==> src/rtl/cpu_datapath.sv <==
// Register-file and ALU datapath for the 16-bit CPU: R0-R7, A, G, PC and one
// shared bus; every enable acts in parallel on the pre-edge bus at each clock.
module cpu_datapath #(
    parameter int                 DATA_W   = 16,
    parameter logic [DATA_W-1:0]  PC_RESET = '0
) (
    input  logic              clk,
    input  logic              rst,
    input  logic [7:0]        rin,
    input  logic [7:0]        rout,
    input  logic              gin,
    input  logic              gout,
    input  logic              pcin,
    input  logic              pcout,
    input  logic              pc_inc,
    input  logic              addsub,
    input  logic              xorctrl,
    input  logic              a_in,
    input  logic              ctrl_out,
    input  logic [DATA_W-1:0] bus_out,
    output logic [DATA_W-1:0] bus,
    output logic [DATA_W-1:0] pc,
    output logic              zf,
    output logic              cf,
    output logic              bus_err,
    input  logic [2:0]        dbg_sel,
    output logic [DATA_W-1:0] dbg_data
);

    localparam int NSRC = 11;

    logic [DATA_W-1:0] r_q [8];
    logic [DATA_W-1:0] r_d [8];
    logic [DATA_W-1:0] a_q, a_d;
    logic [DATA_W-1:0] g_q, g_d;
    logic [DATA_W-1:0] pc_q, pc_d;
    logic              zf_q, zf_d;
    logic              cf_q, cf_d;
    logic              bus_err_q, bus_err_d;

    logic [NSRC-1:0]   src_sel;
    logic              multi_src;
    logic [DATA_W-1:0] bus_val;
    logic [DATA_W:0]   sum_ext;
    logic [DATA_W:0]   diff_ext;
    logic [DATA_W-1:0] alu_res;
    logic              alu_cf;

    // Clearing the lowest set bit leaves something only if two or more sources drive.
    assign src_sel   = {ctrl_out, pcout, gout, rout};
    assign multi_src = |(src_sel & (src_sel - NSRC'(1)));

    always_comb begin
        bus_val = '0;
        if (!multi_src) begin
            for (int i = 0; i < 8; i++) begin
                if (rout[i]) bus_val = bus_val | r_q[i];
            end
            if (gout)     bus_val = bus_val | g_q;
            if (pcout)    bus_val = bus_val | pc_q;
            if (ctrl_out) bus_val = bus_val | bus_out;
        end
    end

    // The top bit of the extended difference is the unsigned borrow (A < bus).
    assign sum_ext  = {1'b0, a_q} + {1'b0, bus_val};
    assign diff_ext = {1'b0, a_q} - {1'b0, bus_val};

    always_comb begin
        alu_res = sum_ext[DATA_W-1:0];
        alu_cf  = sum_ext[DATA_W];
        if (xorctrl) begin
            alu_res = a_q ^ bus_val;
            alu_cf  = 1'b0;
        end else if (addsub) begin
            alu_res = diff_ext[DATA_W-1:0];
            alu_cf  = diff_ext[DATA_W];
        end
    end

    always_comb begin
        for (int i = 0; i < 8; i++) begin
            r_d[i] = rin[i] ? bus_val : r_q[i];
        end
        a_d       = a_in ? bus_val : a_q;
        g_d       = g_q;
        zf_d      = zf_q;
        cf_d      = cf_q;
        if (gin) begin
            g_d  = alu_res;
            zf_d = (alu_res == '0);
            cf_d = alu_cf;
        end
        pc_d      = pc_q;
        if (pcin) begin
            pc_d = bus_val;
        end else if (pc_inc) begin
            pc_d = pc_q + DATA_W'(1);
        end
        bus_err_d = bus_err_q | multi_src;
    end

    always_ff @(posedge clk) begin
        if (rst) begin
            for (int i = 0; i < 8; i++) begin
                r_q[i] <= '0;
            end
            a_q       <= '0;
            g_q       <= '0;
            pc_q      <= PC_RESET;
            zf_q      <= 1'b0;
            cf_q      <= 1'b0;
            bus_err_q <= 1'b0;
        end else begin
            for (int i = 0; i < 8; i++) begin
                r_q[i] <= r_d[i];
            end
            a_q       <= a_d;
            g_q       <= g_d;
            pc_q      <= pc_d;
            zf_q      <= zf_d;
            cf_q      <= cf_d;
            bus_err_q <= bus_err_d;
        end
    end

    assign bus      = bus_val;
    assign pc       = pc_q;
    assign zf       = zf_q;
    assign cf       = cf_q;
    assign bus_err  = bus_err_q;
    assign dbg_data = r_q[dbg_sel];

endmodule

==> config.mk <==
export PLATFORM = ihp-sg13g2
export DESIGN_NAME = cpu_datapath
export DESIGN_NICKNAME = d
export VERILOG_FILES = /design/src/rtl/cpu_datapath.sv
export SDC_FILE = /design/constraint.sdc
export NUM_CORES = 1
export LEC_CHECK = 0
export BUFFER_PORTS_ARGS = -buffer_cell sg13g2_buf_2
export CAP_MARGIN = 20
export CORE_MARGIN = 20
export CORE_UTILIZATION = 48
export DETAILED_ROUTE_END_ITERATION = 10
export PLACE_DENSITY = 0.71
export SYNTH_ARGS = -nofsm -noshare
export SYNTH_HDL_FRONTEND = slang
export SYNTH_SLANG_ARGS = --single-unit
==> constraint.sdc <==
create_clock -name clk -period 2.2 [get_ports clk]
set_input_delay 0 -clock clk [delete_from_list [all_inputs] [get_ports clk]]
set_output_delay 0 -clock clk [all_outputs]
set_load 0.005 [all_outputs]
==> results.md, run 1 <==
- RD Place Congestion: 0.495
- Core Box Area: 0.0439 mm2
- CP Capture Type: flop
- Detailed Route Iter0 Violations: 953
- Port Buf Inserts: 96
- Total power: 8230 uW
- Cts bufs inserted: 49
- Nets: 2146
- Drt pass-1 iters: 5
- Drc violations: 0
- WL final: 58500 um
- Crit-path most repeated cell: buf_1
- Worst Skew: 0.00931 ns
- Filler cells: 2326
- CP Max Fanout: 3
- Seq cells post-synth: 179
- Clock transition at the registers of the reported paths: 0.03 ns
- Reg2Reg Depth: 21
- Status: finished, violations left
- Post-Syn Area: 0.0215 mm2
- Top cells by count, synth: nor2_1 (255), a21oi_1 (207), dfrbpq_1 (179), nor2b_1 (141), buf_1 (127)
- Max incr delay on CP: 0.22 ns
- Max Buffers Root-to-Sink: 3
- Die Wd: 252 um
- Buf/Inv on CP: 6
- Boundary Pins: 97
- Antenna diode count: 0
- CTS tree: built
- Yosys cell types: 39
- Leakage: 1.12 uW
- Die area: 0.0633 mm2
- Yosys top cell by area: dfrbpq_1
- Final min period: 2.67 ns
- Worst path slowest cell: a221oi_1
- Setup Viol. Count Final: 11
- Seq/Total Area, Yosys: 0.408
- Simple-gate portion of the synthesized area: 0.249
- Placed Cells: 2002
- Via count: 13000
- Post-DRT Antenna Nets: 0
- Synth Warn #: 1
- Root Buffer: buf_8
- DP Wirelength: 45700 um
- Fin crit share: 1.21
- XOR/XNOR share of the synthesized area: 0.0290
- First-pass GRT wire length: 88000 um
- Crit-path leading delay family: compound AO/OA/AOI/OAI gates
- Metal4 wire length: 4720 um
- Metal2 WL: 30400 um
- Critical path data required time: 2.44 ns
- Launch point of the worst path: r_q[5][4]
- Worst setup margin: -0.472 ns
- Global route overflow: 0
- Area contributors post-synth: dfrbpq_1 (41%), a21oi_1 (8.7%), nor2_1 (8.6%), nor2b_1 (6.0%), mux4_1 (5.7%)
- Worst Path Arrival: 2.91 ns
- Overall Global Routing Usage: 0.121
- Synthesized area per cell: 14.9 um2
- Reg-to-reg slack, setup: -0.47 ns
- Core Util, Final: 0.642
- Max-slew violation count: 0
- Failing checks: fanout limit, setup timing
- Max-fanout violation count: 1
- Main combinational cell family by area after synthesis: simple AND/OR/NAND/NOR gates
- Max-slew headroom: 0.851
- Crit Path Class: flop to flop
- Hold WC Path Type: input pin to flop
- Mux contribution to synthesized area: 0.0736
- Post-Layout Cell Count: 2111
- Vias per Instance: 6.14
- Worst slew pin tran: 0.374 ns
- Maximum VDD drop: 4.41 mV
- CP Capture Point: zf
- Share of post-route cells with drive strength above 1: 0.131
- RSZ-0062 raised after global routing: yes
- Metal3 WL: 23300 um
- N_taps: 0
- Max Cap Violations: 0
- Largest net degree at the start of global routing: 17
- Critical path, cell by cell: a22oi_1, nand4_1, buf_2, buf_1, or2_1, buf_1, a21oi_2, o21ai_1, a221oi_1, o21ai_1, buf_1, nand4_1, buf_2, buf_1, o21ai_1, a221oi_1, nor3_2, xnor2_1, nor4_2, nand4_1, a22oi_1
- DP Worst Slack: -0.596 ns
- Row cnt: 55
- CTS sink cnt: 179
- WL per Instance: 27.7 um
- Reg-to-Reg End: zf
- Hold slack: 0.0316 ns
- Worst skew pair latency: 0.37 ns
- Area added between synthesis and finish: 31.2%
- F_max: 0.374 GHz
- Levels on crit path: 21
- Top FF cell, synth: dfrbpq_1
- Post-synth top area share: 0.408
- Initial antenna violation count: 0
- Top-count cell post-synth: nor2_1
- Worst r2r src: r_q[5][4]
- Htree depth: 5
- Post-Synthesis Cells: 1446
- Initial Util: 0.489
- Post-synthesis compound-gate area fraction: 0.172
- Pwr Density: 292 mW/mm2
- Final Hold Fails: 0
- Setup crit start kind: flop
- Die Y: 252 um
- Vias in the first global route: 12400
## cell families (layout without fill, tap and decap cells)
kind of cell | count (synthesis) | after routing
buffers and inverters | 186 | 673
XOR/XNOR | 43 | 43
AO/OA/AOI/OAI | 367 | 367
multiplexers | 52 | 52
AND/OR/NAND/NOR | 618 | 618
other | 1 | 179
flip-flops | 179 | 179
## routing by layer
layer	vias up	GRT usage	part of all wire
Metal1	6373	-	-
Metal2	5976	0.320	0.52
Metal3	616	0.170	0.40
Metal4	2	0.0102	0.081
Metal5	-	0	0.00050
## worst reg2reg max path: stages, from the launching register on
cell,delay (ns)
dfrbpq_2,0.19
a22oi_1,0.10
nand4_1,0.14
buf_2,0.11
buf_1,0.07
or2_1,0.14
buf_1,0.09
a21oi_2,0.06
o21ai_1,0.06
a221oi_1,0.22
o21ai_1,0.11
buf_1,0.09
nand4_1,0.05
buf_2,0.10
buf_1,0.07
o21ai_1,0.08
a221oi_1,0.21
nor3_2,0.09
xnor2_1,0.14
nor4_2,0.18
nand4_1,0.18
a22oi_1,0.10
## cells in the final DEF, fill, tap and decap left out, types with 6 or more instances in the layout
cell	n
nor2_1	246
nor4_2	18
and4_1	14
and3_1	8
o21ai_1	30
nand3_1	25
a21oi_1	194
nand2b_1	12
nor2_2	10
nor2b_1	141
inv_1	48
dlygate4sd3_1	17
buf_1	400
xnor2_1	33
dfrbpq_1	171
a21oi_2	17
mux2_1	20
and2_1	29
nor3_1	13
a22oi_1	86
a221oi_1	28
xor2_1	10
mux4_1	32
nand4_1	16
buf_4	6
buf_16	16
buf_2	142
nand2_1	48
nor4_1	10
tiehi	179
dfrbpq_2	8
a21o_1	11
buf_8	42
## worst min-delay path by stage
stage | from | to | slack, ns | cells after the start
floorplan | bus_err | bus_err | 0.16 | 0
CTS | rst | g_q[15] | 0.01 | 4
finish | rst | a_q[10] | 0.03 | 3
global placement | a_in | a_q[11] | 0.21 | 3
detailed placement | a_in | a_q[11] | 0.22 | 3
global route | rst | g_q[15] | 0.03 | 4
## where the power goes
part           total (uW)  switching, uW  internal, uW
logic                 541            325           216
registers            4420           5.26          4420
clock network        3270           1090          2180
total                8230           1420          6810
## layout make-up
type	count	area, um2	area share
Multi-Input combinational cell	1080	11600	0.410
Clock inverter	13	70.8	0.00251
Tie cell	179	1300	0.0461
Sequential cell	179	8780	0.312
Clock buffer	49	1500	0.0534
Timing Repair Buffer	574	4770	0.169
Inverter	37	212	0.00753
## registers in the layout, indices dropped and copies added, names as in the netlist
register	flops
bus_err	1
zf	1
a_q	16
pc	16
cf	1
g_q	16
r_q	128
## metrics by stage
step,setup TNS (ns),cell area [um2]
after floorplan,-0.426,22900
after global placement,-3.36,25900
after detailed placement,-4.21,25900
after CTS,-2.57,27900
after global routing,-5.35,28200
final,-3.15,28200
## what timing repair did
action	CTS	global route
hold buffers	17	0
setup endpoints to repair	14	16
setup buffers	14	21
pin swaps	30	48
resized for setup	19	42
hold endpoints to repair	40	0
(Power assumes the default switching activity.)
==> run 2: changes to the inputs <==
PLACE_DENSITY = 0.68   (was 0.71)
clock period = 2.7 ns   (was 2.2 ns; I/O delays follow)
==> results.md, run 2 (same netlist as run 1, synthesis figures left out) <==
- Pint: 5520 uW
- Worst skew pair latency: 0.37 ns
- Share of post-route cells with drive strength above 1: 0.114
- Vias in the first global route: 11700
- Status: finished, violations left
- Metal3 WL: 23000 um
- Area added between synthesis and finish: 22.7%
- F_max: 0.376 GHz
- Die Wd: 252 um
- Core Util, Final: 0.601
- Clock power share: 0.403
- Row cnt: 55
- Max FFs per register: 128
- Final min period: 2.66 ns
- Die Y: 252 um
- Metal4 wire length: 3090 um
- N_taps: 0
- P_sw: 1180 uW
- CP Max Fanout: 6
- Via count: 12000
- Uppermost routed layer: Metal4
- Overall Global Routing Usage: 0.115
- Max-slew violation count: 0
- Nets: 1940
- Fin crit share: 0.985
- Drc violations: 0
- Crit Path Class: flop to flop
- Antenna diode count: 0
- CTS sink cnt: 179
- Detailed Route Iter0 Violations: 853
- Pwr Density: 254 mW/mm2
- Post-DRT Antenna Nets: 0
- Worst Skew: 0.00774 ns
- CTS tree: built
- Setup crit start kind: flop
- Htree depth: 5
- Flop pwr share: 0.537
- Maximum VDD drop: 2.95 mV
- Placement Cell Area: 0.0242 mm2
- Multi-input gate area: 0.0115 mm2
- Global route overflow: 0
- Logic gate share of total power: 0.060
- Hold WC Path Type: input pin to flop
- Worst Path Arrival: 2.90 ns
- Cts bufs inserted: 49
- RD Place Congestion: 0.497
- Initial antenna violation count: 0
- Leakage: 1.21 uW
- WL final: 55200 um
- Hold slack: 0.0661 ns
- Max Buffers Root-to-Sink: 3
- Reg area: 0.00878 mm2
- Largest net degree at the start of global routing: 17
- CP Capture Type: flop
- Sw frac: 0.176
- Commonest non-fill, non-tap cell in the layout: nor2_1
- Port Buf Inserts: 96
- WL per Instance: 29.0 um
- Cell area after layout: 0.0264 mm2
- Setup Viol. Count Final: 0
- Failing checks: fanout limit
- Root Buffer: buf_8
- Reg with most FFs: r_q
- Die area: 0.0633 mm2
- Critical path data required time: 2.94 ns
- Worst slew pin tran: 0.485 ns
- Vias per Instance: 6.30
- RSZ-0062 raised after global routing: yes
- Drt pass-1 iters: 5
- First-pass GRT wire length: 83500 um
- DP Wirelength: 42700 um
- Max Cap Violations: 0
- Final Hold Fails: 0
- Most frequent cells in the layout: nor2_1 (254), buf_1 (235), a21oi_1 (199)
- Core Box Area: 0.0439 mm2
- Max-slew headroom: 0.807
- Max-fanout violation count: 1
- Initial Util: 0.489
- Filler cells: 2437
- Boundary Pins: 97
- Clock transition at the registers of the reported paths: 0.03 ns
- Metal2 WL: 29100 um
## run 2: cell count changes in the layout (fill, tap and decap cells not counted), moves of 2 or more
cell / delta
buf_4: -5
a21oi_1: +5
nand2_1: +5
buf_1: -165
and2_1: +2
nor2_2: -8
buf_2: -25
dlygate4sd3_1: -2
a21oi_2: -5
nor2_1: +8
and2_2: -2
buf_8: -9
nand2_2: -5
## run 2: timing repair
action,CTS,global route
hold buffers,15,0
setup buffers,5,15
endpoints found under the hold margin,37,0
gates resized for setup,3,36
pin swaps,6,41
endpoints found under the setup margin,3,6
## run 2: path summary, 6_finish.rpt
check | from | end | slack (ns) | depth (start not counted)
worst max-delay path | pc[1] | zf | 0.04 | 16
worst min-delay path | xorctrl | g_q[4] | 0.07 | 5
worst max register to register | pc[1] | zf | 0.04 | 16
worst min register to register | bus_err | bus_err | 0.31 | 2
## run 2: area by class of cell
| class | instances | area share |
|---|---|---|
| clock inverters | 13 | 0.00268 |
| clock buffers | 49 | 0.0570 |
| tie cells | 179 | 0.0493 |
| flip-flops and latches | 179 | 0.333 |
| inverters | 37 | 0.00805 |
| multi-input cells | 1080 | 0.435 |
| repair buffers | 368 | 0.115 |
## run 2: per-layer routing
layer   vias to the layer above  track usage
Metal4                        0      0.00229
Metal1                     5943            -
Metal3                      466        0.172
Metal5                        -            0
Metal2                     5599        0.299
## run 2: critical path, cell delays in order (launching register included)
cell and delay, ns:
dfrbpq_1 0.23, a22oi_1 0.09, and4_2 0.25, a221oi_1 0.12, nor3_1 0.16, o21ai_1 0.11
a221oi_1 0.22, o21ai_1 0.11, buf_1 0.10, and4_1 0.11, o21ai_1 0.17, a21oi_1 0.12
xnor2_1 0.10, nand4_1 0.17, nor4_2 0.19, nand4_1 0.18, a22oi_1 0.11
## run 2: through the flow
step / TNS, ns / std cells / power (uW) / setup WS [ns]
6_report: 0 / 1905 / 6710 / 0.0414
3_3_place_gp: -0.0685 / 1810 / 4010 / -0.0685
5_1_grt: -0.297 / 1905 / 6860 / -0.129
3_5_place_dp: -0.464 / 1810 / 4010 / -0.212
2_1_floorplan: 0 / 1624 / 3890 / 0.238
4_1_cts: 0 / 1892 / 6700 / 0.00705
## run 2: power by group through the flow
stage	clock network (uW)	logic (uW)	registers, uW
CTS	2710	389	3600
finish	2700	401	3600
global route	2830	437	3600
detailed placement	0	373	3640
floorplan	0	252	3630
global placement	0	371	3640
